[src/rtl/mbl_msg_pkg.sv]
// Shared widths, helpers and FSM state encoding for the MBL message initiator.
package mbl_msg_pkg;

  localparam int unsigned MBL_NUM_TAGS = 4;

  function automatic int unsigned mbl_tag_w(input int unsigned num_tags);
    return (num_tags > 1) ? $clog2(num_tags) : 1;
  endfunction

  function automatic int unsigned mbl_cnt_w(input int unsigned num_tags);
    return $clog2(num_tags) + 1;
  endfunction

  localparam int unsigned MBL_TAG_W = mbl_tag_w(MBL_NUM_TAGS);
  localparam int unsigned MBL_CNT_W = mbl_cnt_w(MBL_NUM_TAGS);

  typedef enum logic [1:0] {
    ST_IDLE   = 2'd0,
    ST_ACTIVE = 2'd1,
    ST_FLUSH  = 2'd2
  } state_e;

endpackage

[src/rtl/autoinst_mplist_mbl_if.sv]
// Tagged message channel; the request side uses addr, the response side data/err.
interface autoinst_mplist_mbl_if
  import mbl_msg_pkg::*;
#(
  parameter int unsigned TAG_W  = MBL_TAG_W,
  parameter int unsigned ADDR_W = 32,
  parameter int unsigned DATA_W = 32
);
  logic              valid;
  logic              ready;
  logic [TAG_W-1:0]  tag;
  logic [ADDR_W-1:0] addr;
  logic [DATA_W-1:0] data;
  logic              err;

  modport master (output valid, output tag, output addr, input ready);
  modport slave  (input valid, input tag, input data, input err, output ready);
endinterface

[src/rtl/mbl_tag_alloc.sv]
// Free-tag bitmap with lowest-free and lowest-used priority encoders.
module mbl_tag_alloc
  import mbl_msg_pkg::*;
#(
  parameter int unsigned NUM_TAGS = MBL_NUM_TAGS,
  parameter int unsigned TAG_W    = MBL_TAG_W
) (
  input  logic                clk,
  input  logic                reset,
  input  logic                alloc_en,
  input  logic                free_en,
  input  logic [TAG_W-1:0]    free_tag,
  output logic [NUM_TAGS-1:0] used_map,
  output logic                any_free_c,
  output logic [TAG_W-1:0]    low_free_c,
  output logic                any_used_c,
  output logic [TAG_W-1:0]    low_used_c
);

  logic [NUM_TAGS-1:0] used_map_d;

  // Scan high to low so the lowest index wins.
  always_comb begin
    any_free_c = 1'b0;
    low_free_c = '0;
    any_used_c = 1'b0;
    low_used_c = '0;
    for (int i = int'(NUM_TAGS) - 1; i >= 0; i--) begin
      if (!used_map[i]) begin
        any_free_c = 1'b1;
        low_free_c = TAG_W'(i);
      end else begin
        any_used_c = 1'b1;
        low_used_c = TAG_W'(i);
      end
    end
  end

  // Free and allocate always target different tags, so both apply together.
  always_comb begin
    used_map_d = used_map;
    for (int i = 0; i < int'(NUM_TAGS); i++) begin
      if (free_en && (free_tag == TAG_W'(i))) used_map_d[i] = 1'b0;
      if (alloc_en && any_free_c && (low_free_c == TAG_W'(i))) used_map_d[i] = 1'b1;
    end
  end

  always_ff @(posedge clk or posedge reset) begin
    if (reset) used_map <= '0;
    else       used_map <= used_map_d;
  end

endmodule

[src/rtl/mbl_msg_initiator.sv]
// Tagged request initiator: allocates tags for local commands, matches responses
// to completions, and flushes all outstanding tags after a response timeout.
module mbl_msg_initiator
  import mbl_msg_pkg::*;
#(
  parameter int unsigned NUM_TAGS    = MBL_NUM_TAGS,
  parameter int unsigned ADDR_W      = 32,
  parameter int unsigned DATA_W      = 32,
  parameter int unsigned TIMEOUT_CYC = 1024
) (
  input  logic                             clk,
  input  logic                             reset,
  autoinst_mplist_mbl_if.master            msg_req_if,
  autoinst_mplist_mbl_if.slave             msg_resp_if,
  input  logic                             msg_busy,
  input  logic                             cmd_valid,
  output logic                             cmd_ready,
  input  logic [ADDR_W-1:0]                cmd_addr,
  output logic                             cpl_valid,
  output logic [mbl_tag_w(NUM_TAGS)-1:0]   cpl_tag,
  output logic [DATA_W-1:0]                cpl_data,
  output logic                             cpl_err,
  output logic [mbl_cnt_w(NUM_TAGS)-1:0]   outstanding,
  output logic                             stray_err
);

  localparam int unsigned TAG_W = mbl_tag_w(NUM_TAGS);
  localparam int unsigned CNT_W = mbl_cnt_w(NUM_TAGS);
  localparam int unsigned TMO_W = (TIMEOUT_CYC > 1) ? $clog2(TIMEOUT_CYC) : 1;
  localparam logic [TMO_W-1:0] TMO_LAST = TMO_W'(TIMEOUT_CYC - 1);

  state_e              state_q, state_d;
  logic [CNT_W-1:0]    cnt_q, cnt_d;
  logic [TMO_W-1:0]    tmo_q, tmo_d;
  logic                resp_ready_q;
  logic                req_valid_q;
  logic [TAG_W-1:0]    req_tag_q;
  logic [ADDR_W-1:0]   req_addr_q;

  logic [NUM_TAGS-1:0] used_map;
  logic                any_free_c, any_used_c;
  logic [TAG_W-1:0]    low_free_c, low_used_c;
  logic [TAG_W-1:0]    resp_tag;
  logic                resp_alloc;
  logic                in_flush, resp_acc, resp_hit, resp_stray, flush_fire;
  logic                alloc_en, free_en, tmo_hit;
  logic [TAG_W-1:0]    free_tag;

  mbl_tag_alloc #(
    .NUM_TAGS (NUM_TAGS),
    .TAG_W    (TAG_W)
  ) u_tag_alloc (
    .clk        (clk),
    .reset      (reset),
    .alloc_en   (alloc_en),
    .free_en    (free_en),
    .free_tag   (free_tag),
    .used_map   (used_map),
    .any_free_c (any_free_c),
    .low_free_c (low_free_c),
    .any_used_c (any_used_c),
    .low_used_c (low_used_c)
  );

  assign resp_tag = msg_resp_if.tag;

  always_comb begin
    resp_alloc = 1'b0;
    for (int i = 0; i < int'(NUM_TAGS); i++) begin
      if (used_map[i] && (resp_tag == TAG_W'(i))) resp_alloc = 1'b1;
    end
  end

  // Responses seen during FLUSH are swallowed: no completion, no stray flag.
  assign in_flush   = (state_q == ST_FLUSH);
  assign resp_acc   = msg_resp_if.valid && resp_ready_q;
  assign resp_hit   = resp_acc && !in_flush && resp_alloc;
  assign resp_stray = resp_acc && !in_flush && !resp_alloc;
  assign flush_fire = in_flush && any_used_c;

  // resp_ready_q doubles as the out-of-reset qualifier for cmd_ready.
  assign cmd_ready = resp_ready_q && !in_flush && any_free_c && !msg_busy && !req_valid_q;
  assign alloc_en  = cmd_valid && cmd_ready;
  assign free_en   = resp_hit || flush_fire;
  assign free_tag  = flush_fire ? low_used_c : resp_tag;
  assign tmo_hit   = !in_flush && (cnt_q != '0) && !resp_acc && (tmo_q == TMO_LAST);

  always_ff @(posedge clk or posedge reset) begin
    if (reset) state_q <= ST_IDLE;
    else       state_q <= state_d;
  end

  always_comb begin
    state_d = state_q;
    cnt_d   = cnt_q + CNT_W'(alloc_en) - CNT_W'(free_en);
    tmo_d   = tmo_q + TMO_W'(1);
    if ((cnt_q == '0) || resp_acc || in_flush) tmo_d = '0;
    case (state_q)
      ST_IDLE, ST_ACTIVE: begin
        if (tmo_hit)             state_d = ST_FLUSH;
        else if (cnt_d == '0)    state_d = ST_IDLE;
        else                     state_d = ST_ACTIVE;
      end
      ST_FLUSH: begin
        if (cnt_d == '0) state_d = ST_IDLE;
      end
      default: state_d = ST_IDLE;
    endcase
  end

  always_ff @(posedge clk or posedge reset) begin
    if (reset) begin
      cnt_q        <= '0;
      tmo_q        <= '0;
      resp_ready_q <= 1'b0;
      req_valid_q  <= 1'b0;
      req_tag_q    <= '0;
      req_addr_q   <= '0;
      cpl_valid    <= 1'b0;
      cpl_tag      <= '0;
      cpl_data     <= '0;
      cpl_err      <= 1'b0;
      stray_err    <= 1'b0;
    end else begin
      cnt_q        <= cnt_d;
      tmo_q        <= tmo_d;
      resp_ready_q <= 1'b1;
      if (alloc_en) begin
        req_valid_q <= 1'b1;
        req_tag_q   <= low_free_c;
        req_addr_q  <= cmd_addr;
      end else if (req_valid_q && msg_req_if.ready) begin
        req_valid_q <= 1'b0;
      end
      cpl_valid <= free_en;
      if (free_en) begin
        cpl_tag  <= free_tag;
        cpl_data <= flush_fire ? '0 : msg_resp_if.data;
        cpl_err  <= flush_fire || msg_resp_if.err;
      end
      if (resp_stray) stray_err <= 1'b1;
    end
  end

  assign msg_req_if.valid  = req_valid_q;
  assign msg_req_if.tag    = req_tag_q;
  assign msg_req_if.addr   = req_addr_q;
  assign msg_resp_if.ready = resp_ready_q;
  assign outstanding       = cnt_q;

endmodule

[src/flat_wrapper.sv]
// flat-port wrapper written by rule: the top's interface ports become plain ports
module mbl_msg_initiator_flat import mbl_msg_pkg::*;
#(
  parameter int unsigned NUM_TAGS    = MBL_NUM_TAGS,
  parameter int unsigned ADDR_W      = 32,
  parameter int unsigned DATA_W      = 32,
  parameter int unsigned TIMEOUT_CYC = 1024
)
  (clk, reset, msg_busy, cmd_valid, cmd_ready, cmd_addr, cpl_valid, cpl_tag, cpl_data, cpl_err, outstanding, stray_err, msg_req_if_valid, msg_req_if_tag, msg_req_if_addr, msg_req_if_ready, msg_resp_if_valid, msg_resp_if_tag, msg_resp_if_data, msg_resp_if_err, msg_resp_if_ready);
  autoinst_mplist_mbl_if #(.TAG_W(2), .ADDR_W(ADDR_W), .DATA_W(DATA_W)) msg_req_if_i ();
  autoinst_mplist_mbl_if #(.TAG_W(2), .ADDR_W(ADDR_W), .DATA_W(DATA_W)) msg_resp_if_i ();
  input  logic clk;
  input  logic reset;
  input  logic msg_busy;
  input  logic cmd_valid;
  output logic cmd_ready;
  input  logic [ADDR_W-1:0] cmd_addr;
  output logic cpl_valid;
  output logic [mbl_tag_w(NUM_TAGS)-1:0] cpl_tag;
  output logic [DATA_W-1:0] cpl_data;
  output logic cpl_err;
  output logic [mbl_cnt_w(NUM_TAGS)-1:0] outstanding;
  output logic stray_err;
  output wire logic [$bits(msg_req_if_i.valid)-1:0] msg_req_if_valid;
  output wire logic [$bits(msg_req_if_i.tag)-1:0] msg_req_if_tag;
  output wire logic [$bits(msg_req_if_i.addr)-1:0] msg_req_if_addr;
  input wire logic [$bits(msg_req_if_i.ready)-1:0] msg_req_if_ready;
  input wire logic [$bits(msg_resp_if_i.valid)-1:0] msg_resp_if_valid;
  input wire logic [$bits(msg_resp_if_i.tag)-1:0] msg_resp_if_tag;
  input wire logic [$bits(msg_resp_if_i.data)-1:0] msg_resp_if_data;
  input wire logic [$bits(msg_resp_if_i.err)-1:0] msg_resp_if_err;
  output wire logic [$bits(msg_resp_if_i.ready)-1:0] msg_resp_if_ready;
  assign msg_req_if_valid = msg_req_if_i.valid;
  assign msg_req_if_tag = msg_req_if_i.tag;
  assign msg_req_if_addr = msg_req_if_i.addr;
  assign msg_req_if_i.ready = msg_req_if_ready;
  assign msg_resp_if_i.valid = msg_resp_if_valid;
  assign msg_resp_if_i.tag = msg_resp_if_tag;
  assign msg_resp_if_i.data = msg_resp_if_data;
  assign msg_resp_if_i.err = msg_resp_if_err;
  assign msg_resp_if_ready = msg_resp_if_i.ready;
  mbl_msg_initiator #(.NUM_TAGS(NUM_TAGS), .ADDR_W(ADDR_W), .DATA_W(DATA_W), .TIMEOUT_CYC(TIMEOUT_CYC)) u_core (.clk(clk), .reset(reset), .msg_req_if(msg_req_if_i), .msg_resp_if(msg_resp_if_i), .msg_busy(msg_busy), .cmd_valid(cmd_valid), .cmd_ready(cmd_ready), .cmd_addr(cmd_addr), .cpl_valid(cpl_valid), .cpl_tag(cpl_tag), .cpl_data(cpl_data), .cpl_err(cpl_err), .outstanding(outstanding), .stray_err(stray_err));
endmodule
[config.mk]
export PLATFORM = ihp-sg13g2
export DESIGN_NAME = mbl_msg_initiator_flat
export DESIGN_NICKNAME = d
export VERILOG_FILES = /design/src/rtl/mbl_msg_pkg.sv /design/src/rtl/autoinst_mplist_mbl_if.sv /design/src/rtl/mbl_tag_alloc.sv /design/src/rtl/mbl_msg_initiator.sv /design/src/flat_wrapper.sv
export SDC_FILE = /design/constraint.sdc
export NUM_CORES = 1
export LEC_CHECK = 0
export ABC_AREA = 1
export BUFFER_PORTS_ARGS = -buffer_cell sg13g2_buf_2
export CELL_PAD_IN_SITES_DETAIL_PLACEMENT = 1
export CELL_PAD_IN_SITES_GLOBAL_PLACEMENT = 1
export CORE_MARGIN = 20
export CORE_UTILIZATION = 36
export DETAILED_ROUTE_END_ITERATION = 7
export PLACE_DENSITY_LB_ADDON = 0.08
export SETUP_SLACK_MARGIN = 0.1
export SLEW_MARGIN = 20
export SYNTH_ARGS = -nofsm -noshare
export SYNTH_HDL_FRONTEND = slang
export SYNTH_SLANG_ARGS = --single-unit
[constraint.sdc]
create_clock -name clk -period 2.05 [get_ports clk]
set_clock_uncertainty 0.15 [all_clocks]
set_input_delay 0.205 -clock clk [delete_from_list [all_inputs] [get_ports clk]]
set_output_delay 0.205 -clock clk [all_outputs]
set_load 0.01 [all_outputs]
Yosys cells after proc, flatten, opt, wreduce, memory -nomap -nowiden --
Index checks and enable logic that the tools add are counted.
Operators by class: $add $sub $neg 3, equality and inequality tests 13, mux-type cells 37, reduce and logical (&&, ||, !) cells 49
Operator list (count):
- 32-bit 2-to-1 mux | 1
- 1-bit logical AND | 27
- 1-bit 2-to-1 mux | 23
- 2-bit 2-to-1 mux | 11
- 2-bit == test (second input constant) | 7
- 10-bit by 1-bit adder with 10-bit output (second input constant) | 1
- 10-bit == test (second input constant) | 1
- 10-bit 2-to-1 mux | 1
- 2-bit nonzero test | 5
- 2-bit by 1-bit == test with 1-bit output (second input constant) | 4
- 2-bit zero test | 4
- 3-bit zero test | 2
- 1-bit zero test | 5
- 1-bit logical OR | 4
- 2-bit case mux with 2 select lines | 1
- 3-bit by 1-bit adder with 3-bit output | 1
- 3-bit nonzero test | 1
- 3-bit by 1-bit subtractor with 3-bit output | 1
- 2-bit != test (second input constant) | 1
- 2-bit OR reduction | 1
Storage, ports and cells: bits in registers 92, input port bits 73, output and inout bits 77, word-level logic and storage cells 118

Longest topological paths before layout --
Gate-level depths: netlist of run 1.
depth in word-level cells 14, gate-level depth with buffers 18

Cells and area by module --
From an unflattened synthesis of run 1, not the netlist that was laid out.
Unflattened totals: cells, all modules 368, area total of the unflattened synthesis 7067.1 um^2
By module, submodules not included:
- mbl_msg_initiator | times used 1, cells each 332, area an instance 6613.5 um^2, sequential area each 4311.0 um^2
- mbl_tag_alloc | times used 1, cells each 36, area an instance 453.6 um^2, sequential area each 196.0 um^2

Least setup slack after synthesis of run 1 --
OpenSTA, ideal clock, no wires.
path type register to register, from register u_core.req_valid_q (netlist: u_core.msg_req_if.valid), to register u_core.state_q[1], data arrival time 1.072 ns, path slack 0.709 ns, stages on the path, launching flop included 15, cells stage by stage dfrbpq_1 inv_2 nand2_1 nor3_1 and2_2 nand2_2 buf_4 a21oi_2 nand2_1 nand2_1 nand2_1 nand2_2 nand2_1 nand2_1 nand2_1
On the way: word-level cells in the longest chain between the ends 7
Ends and longest elaborated chain:
- from (decl) | RTL line mbl_msg_initiator.sv:36 | logic req_valid_q;
- from (signal assigned) | RTL line mbl_msg_initiator.sv:116 | req_valid_q <= 1'b0;
- from (signal assigned) | RTL line mbl_msg_initiator.sv:129 | req_valid_q <= 1'b1;
- from (signal assigned) | RTL line mbl_msg_initiator.sv:133 | req_valid_q <= 1'b0;
- 1-bit zero test | RTL line mbl_msg_initiator.sv:82 | assign cmd_ready = resp_ready_q && !in_flush && any_free_c && !msg_busy && !req_valid_q;
- 1-bit logical AND | RTL line mbl_msg_initiator.sv:82
- net cmd_ready | RTL line flat_wrapper.sv:16 | output logic cmd_ready;
- 1-bit logical AND | RTL line mbl_msg_initiator.sv:83 | assign alloc_en = cmd_valid && cmd_ready;
- 3-bit by 1-bit adder with 3-bit output | RTL line mbl_msg_initiator.sv:95 | cnt_d = cnt_q + CNT_W'(alloc_en) - CNT_W'(free_en);
- 3-bit by 1-bit subtractor with 3-bit output | RTL line mbl_msg_initiator.sv:95
- 3-bit zero test | RTL line mbl_msg_initiator.sv:105 | if (cnt_d == '0) state_d = ST_IDLE;
- 2-bit != test (no line)
- to (signal assigned) | RTL line mbl_msg_initiator.sv:90 | else state_q <= state_d;
- to (decl) | RTL line mbl_msg_initiator.sv:32 | state_e state_q, state_d;
The timed path passes the listed nets, and every way through them passes these cells. A chain may end at the register's enable or synchronous reset.

Worst setup path in the final report of run 1 --
from register u_core.u_tag_alloc.used_map[2], to register u_core.cpl_data[11]
On the way: word-level cells in the longest chain between the ends 5, elaborated cells on any way between the ends 10, those cells by class mux (6); reduce/logical (4)
Ends and longest elaborated chain:
- from (decl) | RTL line mbl_tag_alloc.sv:13 | output logic [NUM_TAGS-1:0] used_map,
- from (signal assigned) | RTL line mbl_tag_alloc.sv:50 | else used_map <= used_map_d;
- 1-bit 2-to-1 mux / 1-bit logical AND (equally long branches) | RTL line mbl_tag_alloc.sv:29, mbl_msg_initiator.sv:70
- 1-bit 2-to-1 mux (on tied branches) (2 in a row) | RTL line mbl_tag_alloc.sv:29, mbl_msg_initiator.sv:70
- 1-bit logical AND (on tied branches) | RTL line mbl_msg_initiator.sv:79, mbl_msg_initiator.sv:77
- 32-bit 2-to-1 mux / 1-bit logical OR (equally long branches) | RTL line mbl_msg_initiator.sv:138, mbl_msg_initiator.sv:84
- to (signal assigned) | RTL line mbl_msg_initiator.sv:138 | cpl_data <= flush_fire ? '0 : msg_resp_if.data;
- to (decl) | RTL line mbl_msg_initiator.sv:21 | output logic [DATA_W-1:0] cpl_data,
Parallel ways exist; a longest one is shown, timed or not.

==> results of run 1 <==
area by class of cell:
type	instances	area, um2
Fill cell	1228	8823
Sequential cell	92	4507
Timing Repair Buffer	252	2725
Multi-Input combinational cell	194	1981
Clock buffer	17	391.9
Inverter	62	353.8
Clock inverter	4	21.77
Tie cell	1	7.258
placed cells by master, fill, tap and decap left out, drive strengths merged:
master / count
buf: 200
dfrbpq: 92
dlygate4sd3: 69
inv: 66
nand2: 61
o21ai: 41
mux2: 32
nor2: 19
nor3: 12
nand3: 10
a21oi: 7
xor2: 2
a22oi: 2
a21o: 2
nor2b: 2
nand4: 1
and2: 1
xnor2: 1
nand2b: 1
tiehi: 1
worst max-delay path: stages (launching register included):
cell      delay (ns)
dfrbpq_1        0.25
nand2_1         0.09
nand3_1         0.07
nand3_1         0.15
nand2_2         0.08
buf_1           0.18
buf_1           0.20
buf_1           0.22
o21ai_1         0.09
metal layers:
layer | global-route usage (%) | share of wire, % | vias to the layer above
Metal5 | 0 | 0 | -
Metal4 | 0 | 0.13 | 0
Metal2 | 19.39 | 59 | 1465
Metal3 | 10.57 | 41 | 8
Metal1 | - | - | 1746
kinds of logic (layout without fill, tap and decap cells):
logic type             count (synthesis)  after routing
buffers and inverters                 74            335
flip-flops                            92             92
other                                  1              1
multiplexers                          32             32
XOR/XNOR                               3              3
AND/OR/NAND/NOR                      107            107
AO/OA/AOI/OAI                         52             52
sequential cells by signal (all words and copies together) (netlist names):
| register | flops |
|---|---|
| u_core.msg_req_if.tag | 2 |
| u_core.tmo_q | 10 |
| u_core.cpl_data | 32 |
| u_core.cpl_err | 1 |
| u_core.cpl_valid | 1 |
| u_core.outstanding | 3 |
| u_core.msg_resp_if.ready | 1 |
| u_core.u_tag_alloc.used_map | 4 |
| u_core.state_q | 2 |
| u_core.msg_req_if.addr | 32 |
| u_core.cpl_tag | 2 |
| u_core.stray_err | 1 |
| u_core.msg_req_if.valid | 1 |
power breakdown:
group	switching [uW]	internal (uW)
Clock	433	594
Sequential	225	3230
Combinational	627	663
timing repair:
action / CTS / global route
hold buffers: 69 / 0
gates resized for setup: 0 / 0
endpoints found under the hold margin: 70 / 0
worst paths after layout:
path	to	slack, ns	cells after the start
setup / recovery	u_core.cpl_data[11]	0.44	8
hold / removal	u_core.stray_err	0.02	4
setup reg to reg	u_core.cpl_data[11]	0.44	8
hold reg to reg	u_core.stray_err	0.14	1
min in group asynchronous	u_core.cpl_data[8]	0.36	3
max in group asynchronous	u_core.msg_req_if.tag[0]	0.84	5
metrics by stage:
step / total power (uW) / instances / hold slack, ns / setup slack (ns)
finish: 5769 / 622 / 0.02152 / 0.4440
global route: 6050 / 622 / 0.01337 / 0.2854
CTS: 5834 / 622 / 0.008252 / 0.4094
detailed placement: 4704 / 532 / 0.1311 / 0.3531
global placement: 4674 / 532 / 0.1206 / 0.4314
floorplan: 4029 / 361 / 0.1090 / 0.6840
==> flow_metrics.tcl, run 1 <==
set metrics [dict create \
    outcome "finished with violations" \
    violations "fanout limit" \
    cp.arrival_ns 1.67 \
    remaining_drc_errors 0 \
    via_count 3219 \
    die_w_um 178.9 \
    min_period_over_period_pct 78.34 \
    synth_top_area_cell "dfrbpq_1" \
    critPathRequiredTime_ns 2.11 \
    cap_violations 0 \
    synth.most_common_cell "dfrbpq_1" \
    synthDominantCellAreaShare_pct 64.92 \
    power_density_nw_per_um2 577.6 \
    antenna_cells 0 \
    grt_pass1_vias 3629 \
    drtPass1Iterations 4 \
    avgSynthCellArea_um2 19.23 \
    die_y_um 178.9 \
    layout-drive-gt1-share_pct 29.90 \
    placed_cell_area_um2 8448 \
    worst-slew-pin-transition_ns 0.2616 \
    hp-start "msg_resp_if_tag[0]" \
    startpoint "u_core.u_tag_alloc.used_map[2]" \
    synth-main-ff-cell "dfrbpq_1" \
    metal4_length_um 23 \
    post-route-min-period_ns 1.606 \
    rsz0062_at_grt "false" \
    crit_fanout 8 \
    slew-limit-headroom_pct 89.57 \
    io_buffers 149 \
    antenna_found_initial 0 \
    end_kind "flip-flop" \
    htree_num_levels 4 \
    postCtsSetupBuffers 0 \
    numCtsBuffers 17 \
    core_um2 18810 \
    r2r-start "u_core.u_tag_alloc.used_map[2]" \
    post-dp-hpwl_um 12960 \
    drtIter0Drc 82 \
    clk_pin_slew_ns 0.04 \
    syn2layout_area_growth_pct 43.88 \
    drt-vias-per-instance 5.175 \
    synthSimpleGateAreaFrac_pct 12.52 \
    start_util_pct 36.90 \
    clk_latency_ns 0.33 \
    antenna_left 0 \
    cts-root-buf "buf_4" \
    grt_max_degree 17 \
    syn_inst 361 \
    cp-start-kind "flip-flop" \
    detail_route.wl_per_cell_um 27.45 \
    die_area_um2 31990 \
    pin_count 150 \
    clock.fmax_mhz 622.7 \
    final.setup.tns_ns 0 \
    min_path_type "in -> reg" \
    setup_violations 0 \
    synth_compound_area_share_pct 7.030 \
    setup.worst_path.class "reg -> reg" \
    drt-metal2-wl_um 10020 \
    synthXorXnorAreaFrac_pct 0.6273 \
    synth_area_leaders "dfrbpq_1 (65%), mux2_1 (8.4%), nand2_1 (5.6%), o21ai_1 (5.4%), inv_1 (4.4%)" \
    synth_seq_cells 92 \
    ys_types 26 \
    cts_buffer_depth 2 \
    slew_viol_final 0 \
    final_util_pct 53.10 \
    grt_overflow 0 \
    fin_area_um2 9988 \
    place_congestion 0.5578 \
    yosys_warnings 1 \
    ys_top_cells_by_count "dfrbpq_1 (92), inv_1 (56), nand2_1 (54)" \
    synth_mux_area_share_pct 8.364 \
    grt_first_pass_wirelength_um 25270 \
    dr_wl_metal3_um 7028 \
    leakage_uw 0.5724 \
    synth.cell_area_um2 6942 \
    synth_comb_area_leader "simple AND/OR/NAND/NOR gates" \
    irDropWorstVdd_mv 4.009 \
    drv_fanout 1 \
    ys_seq_area_share_pct 64.92 \
    gr-usage-all-layers_pct 7.231 \
    nWellTaps 0 \
    clkSinkCount 92 \
    routed_wl_um 17080 \
    syn_nets 434 \
    hold_viol_final 0 \
    nets 693 \
    row_count 36 \
    cts_tree "done" \
]
(Power assumes the default switching activity.)
==> run 2, diff against run 1 <==
--- a/config.mk
+++ b/config.mk
@@ -10,7 +10,7 @@
 export CELL_PAD_IN_SITES_DETAIL_PLACEMENT = 1
 export CELL_PAD_IN_SITES_GLOBAL_PLACEMENT = 1
 export CORE_MARGIN = 20
-export CORE_UTILIZATION = 36
+export CORE_UTILIZATION = 40
 export DETAILED_ROUTE_END_ITERATION = 7
 export PLACE_DENSITY_LB_ADDON = 0.08
 export SETUP_SLACK_MARGIN = 0.1
==> constraint.sdc (replaced) <==
create_clock -name clk -period 1.7 [get_ports clk]
set_clock_uncertainty 0.15 [all_clocks]
set_input_delay 0.17 -clock clk [delete_from_list [all_inputs] [get_ports clk]]
set_output_delay 0.17 -clock clk [all_outputs]
set_load 0.01 [all_outputs]
==> flow_metrics.tcl, run 2 (synthesis results as in run 1) <==
set metrics [dict create \
    outcome "finished with violations" \
    violations "fanout limit" \
    setup_violations 0 \
    gr-usage-all-layers_pct 7.789 \
    end_kind "flip-flop" \
    cts_buffer_depth 2 \
    post-route-min-period_ns 1.528 \
    io_buffers 149 \
    start_util_pct 41.07 \
    slew-limit-headroom_pct 90.78 \
    placed_cell_area_um2 8459 \
    slew_viol_final 0 \
    power.total_uw 6995 \
    metal4_length_um 197 \
    antenna_found_initial 0 \
    grt_first_pass_wirelength_um 25260 \
    hp-start "msg_busy" \
    antenna_cells 0 \
    whs_ns 0.06952 \
    detail_route.wl_per_cell_um 26.50 \
    final_cell_mix "buf_2 (151), dfrbpq_1 (89), dlygate4sd3_1 (71), inv_1 (58), nand2_1 (53)" \
    cap_violations 0 \
    final.setup.tns_ns 0 \
    cp.arrival_ns 1.59 \
    grt_max_degree 17 \
    slowest_stage "dlygate4sd3_1" \
    layout-drive-gt1-share_pct 30.41 \
    place_congestion 0.5589 \
    drt-metal2-wl_um 10310 \
    worst-slew-pin-transition_ns 0.2313 \
    grt_pass1_vias 3661 \
    slowest_delay_ns 0.35 \
    clkSinkCount 92 \
    remaining_drc_errors 0 \
    drtIter0Drc 123 \
    core_um2 16900 \
    syn2layout_area_growth_pct 46.08 \
    irDropWorstVdd_mv 7.289 \
    layout_commonest_cell "buf_2" \
    fin_area_um2 10140 \
    r2r-start "u_core.state_q[1]" \
    antenna_left 0 \
    cp-start-kind "input port" \
    power_density_nw_per_um2 689.8 \
    pin_count 150 \
    htree_num_levels 4 \
    via_count 3278 \
    min_path_type "in -> reg" \
    timing.rr.end "u_core.state_q[1]" \
    routed_wl_um 16910 \
    die_y_um 171.7 \
    post-dp-hpwl_um 12500 \
    cts_tree "done" \
    min_period_over_period_pct 89.87 \
    nWellTaps 0 \
    numCtsBuffers 17 \
    crit_fanout 4 \
    rsz0062_at_grt "true" \
    hold_depth 5 \
    clk_pin_slew_ns 0.04 \
    nFillCells 1075 \
    clock.fmax_mhz 654.5 \
    cts-root-buf "buf_4" \
    leakage_uw 0.4436 \
    setup.worst_path.class "in -> reg" \
    drt-vias-per-instance 5.138 \
    clk_latency_ns 0.33 \
    reg2reg_slack_ns 0.19 \
    drtPass1Iterations 4 \
    reg2reg_depth 14 \
    row_count 34 \
    holdPathEnd "u_core.msg_req_if.tag[0]" \
    grt_overflow 0 \
    nets 709 \
    dr_wl_metal3_um 6398 \
    die_area_um2 29490 \
    crit_chain "dlygate4sd3_1, buf_2, nand2_1, nor2_2, nand3_1, nand2_2, nand2_2, xnor2_1, buf_1, xor2_1, nor2_2, nand2_1, nand2_1, nand2_1" \
    critPathRequiredTime_ns 1.76 \
    drv_fanout 1 \
    hold_viol_final 0 \
    worst_path_most_repeated_cell "nand2_1" \
    die_w_um 171.7 \
]
-- run 2: changes by cell type in the layout (fill, tap and decap cells not counted) --
cell / change
buf_2: +2
dlygate4sd3_1: +2
nor2_2: +1
dfrbpq_2: +3
nand2_2: +1
nor2_1: -1
inv_1: -1
inv_2: +1
buf_1: +12
dfrbpq_1: -3
nand2_1: -1
-- run 2: timing repair --
item                                    CTS  global route
hold buffers                             71             0
setup buffers                             0            13
endpoints found under the hold margin    73             0
endpoints found under the setup margin    0             3
gates resized for setup                   0             6
-- run 2: per-layer routing --
metal   GRT usage [%]  part of all wire, %
Metal2          21.94                   61
Metal3          10.58                   38
Metal4              0                  1.2
Metal5              0                    0
-- run 2: how the worst max path moves through the flow --
stage,start,endpoint,slack (ns),cells after the start
floorplan,u_core.msg_req_if.valid,u_core.state_q[1],0.36,14
global placement,msg_resp_if_valid,u_core.state_q[1],0.22,14
detailed placement,msg_resp_if_valid,u_core.state_q[1],0.13,14
CTS,msg_resp_if_valid,u_core.state_q[1],0.10,15
global route,u_core.tmo_q[0],u_core.state_q[1],0.06,18
finish,msg_resp_if_valid,u_core.state_q[1],0.17,14
-- run 2: critical path: cells and delay by family --
family | cells | cell delay (ns)
xor gates and xnor gates | 2 | 0.25
buffers and inverters | 3 | 0.52
and+or+nand+nor | 9 | 0.67
-- run 2: final cells by class --
type | instances | area (um2) | share of cell area, %
Clock buffer | 17 | 391.9 | 3.865
Multi-Input combinational cell | 194 | 1989 | 19.61
Clock inverter | 4 | 21.77 | 0.2147
Sequential cell | 92 | 4512 | 44.50
Tie cell | 1 | 7.258 | 0.07157
Inverter | 62 | 355.6 | 3.507
Timing Repair Buffer | 268 | 2863 | 28.23
-- run 2: metrics by stage --
stage               utilization, %  setup slack, ns  std cells
global route                 59.99          0.06332        638
floorplan                        -           0.3590        361
detailed placement           50.04           0.1349        533
CTS                          59.35           0.1013        625
finish                       59.99           0.1721        638
global placement             50.04           0.2249        533
-- run 2: power breakdown --
part / internal [uW] / switching [uW]
combinational: 817 / 753
sequential: 3900 / 277
clock: 716 / 536
total: 5430 / 1570
==> run 3, diff against run 2 <==
--- a/config.mk
+++ b/config.mk
@@ -13,6 +13,7 @@
 export CORE_UTILIZATION = 40
 export DETAILED_ROUTE_END_ITERATION = 7
 export PLACE_DENSITY_LB_ADDON = 0.08
+export RECOVER_POWER = 50
 export SETUP_SLACK_MARGIN = 0.1
 export SLEW_MARGIN = 20
 export SYNTH_ARGS = -nofsm -noshare
==> flow_metrics.tcl, run 3 (synthesis results as in run 1) <==
set metrics [dict create \
    post-route-min-period_ns 1.530 \
    numCtsBuffers 17 \
    slowest_stage "dlygate4sd3_1" \
    die_y_um 171.7 \
    outcome "finished with violations" \
    cts-root-buf "buf_4" \
    final_cell_mix "buf_1 (122), dfrbpq_1 (89), buf_2 (75), dlygate4sd3_1 (71), inv_1 (59)" \
    slew-limit-headroom_pct 90.70 \
    crit_chain "dlygate4sd3_1, buf_2, nand2_1, nor2_2, nand3_1, nand2_2, nand2_2, xnor2_1, buf_1, xor2_1, nor2_2, nand2_1, nand2_1, nand2_1" \
    detail_route.wl_per_cell_um 26.43 \
    worst_path_most_repeated_cell "nand2_1" \
    nWellTaps 0 \
    rsz0062_at_grt "true" \
    antenna_left 0 \
    worst-slew-pin-transition_ns 0.2332 \
    cp.arrival_ns 1.59 \
    start_util_pct 41.07 \
    antenna_cells 0 \
    clk_latency_ns 0.33 \
    post-dp-hpwl_um 12500 \
    setup.worst_path.class "in -> reg" \
    via_count 3298 \
    hold_viol_final 0 \
    grt_first_pass_wirelength_um 25260 \
    htree_num_levels 4 \
    slowest_delay_ns 0.35 \
    violations "fanout limit" \
    min_path_type "in -> reg" \
    drtIter0Drc 105 \
    cts_buffer_depth 2 \
    clk_pin_slew_ns 0.04 \
    die_area_um2 29490 \
    irDropWorstVdd_mv 7.273 \
    drv_fanout 1 \
    gr-usage-all-layers_pct 7.789 \
    die_w_um 171.7 \
    setup_violations 0 \
    grt_overflow 0 \
    antenna_found_initial 0 \
    io_buffers 149 \
    layout_commonest_cell "buf_1" \
    pin_count 150 \
    clock.fmax_mhz 653.4 \
    syn2layout_area_growth_pct 44.07 \
    end_kind "flip-flop" \
    place_congestion 0.5589 \
    cp_top_family "simple AND/OR/NAND/NOR gates" \
    clkSinkCount 92 \
    crit_fanout 4 \
    remaining_drc_errors 0 \
    power_density_nw_per_um2 685.9 \
    min_period_over_period_pct 90.02 \
    cp-start-kind "input port" \
    final.setup.tns_ns 0 \
    grt_pass1_vias 3661 \
    cap_violations 0 \
    row_count 34 \
    nets 709 \
    critPathRequiredTime_ns 1.76 \
    core_um2 16900 \
    drt-vias-per-instance 5.169 \
    slew_viol_final 0 \
    nFillCells 1097 \
    routed_wl_um 16870 \
    grt_max_degree 17 \
    cts_tree "done" \
    layout-drive-gt1-share_pct 18.34 \
    whs_ns 0.06968 \
    cp_num_buf_inv 3 \
    leakage_uw 0.4455 \
    drtPass1Iterations 4 \
]
-- run 3: worst paths after layout --
path | end | cells past startpoint | startpoint | slack, ns
max | u_core.state_q[1] | 14 | msg_resp_if_valid | 0.17
min | u_core.u_tag_alloc.used_map[2] | 4 | msg_resp_if_tag[1] | 0.07
max reg2reg | u_core.state_q[1] | 14 | u_core.state_q[1] | 0.20
min reg2reg | u_core.tmo_q[0] | 1 | u_core.tmo_q[0] | 0.12
max in group asynchronous | u_core.msg_req_if.addr[14] | 5 | reset | 0.49
min in group asynchronous | u_core.cpl_data[21] | 3 | reset | 0.36
-- run 3: layer usage --
metal | routed length, um | up-vias | global-route usage, %
Metal4 | 127 | 0 | 0
Metal3 | 6430 | 20 | 10.58
Metal1 | - | 1769 | -
Metal2 | 10310 | 1509 | 21.94
Metal5 | 0 | - | 0
-- run 3: repair_timing --
item                                    4_1_cts  5_1_grt
endpoints found under the setup margin        0        3
hold buffers                                 71        0
hold endpoints to repair                     73        0
setup buffers                                 0       13
resized for setup                             0        6
-- run 3: worst min-delay path: cells and delay by family --
kind,cells,cell delay (ns)
buffers and inverters,2,0.11
AOI/OAI and AO/OA,2,0.23
-- run 3: cell type report --
cell class	count	area, um2	share of cell area (%)
clock buffer	17	391.9	3.919
clock inverter	4	21.77	0.2177
inverter	62	353.8	3.538
multi-input combinational	194	1989	19.88
sequential	92	4512	45.12
tie	1	7.258	0.07257
timing repair buffer	268	2725	27.25
-- run 3: where the power goes --
part	total (uW)	internal [uW]	switching [uW]
logic	1440	691	751
clock network	1250	716	535
registers	4170	3900	271
total	6860	5300	1560
-- run 3: per-stage QoR --
step / std cells / power, uW / setup slack (ns) / instance area, um2 / util, %
after floorplan: 361 / 4858 / 0.3590 / 6944 / -
after global placement: 533 / 5615 / 0.2249 / 8459 / 50.04
after detailed placement: 533 / 5653 / 0.1349 / 8459 / 50.04
after CTS: 625 / 7010 / 0.1013 / 10030 / 59.35
after global routing: 638 / 7204 / 0.06332 / 10000 / 59.17
final: 638 / 6860 / 0.1697 / 10000 / 59.17
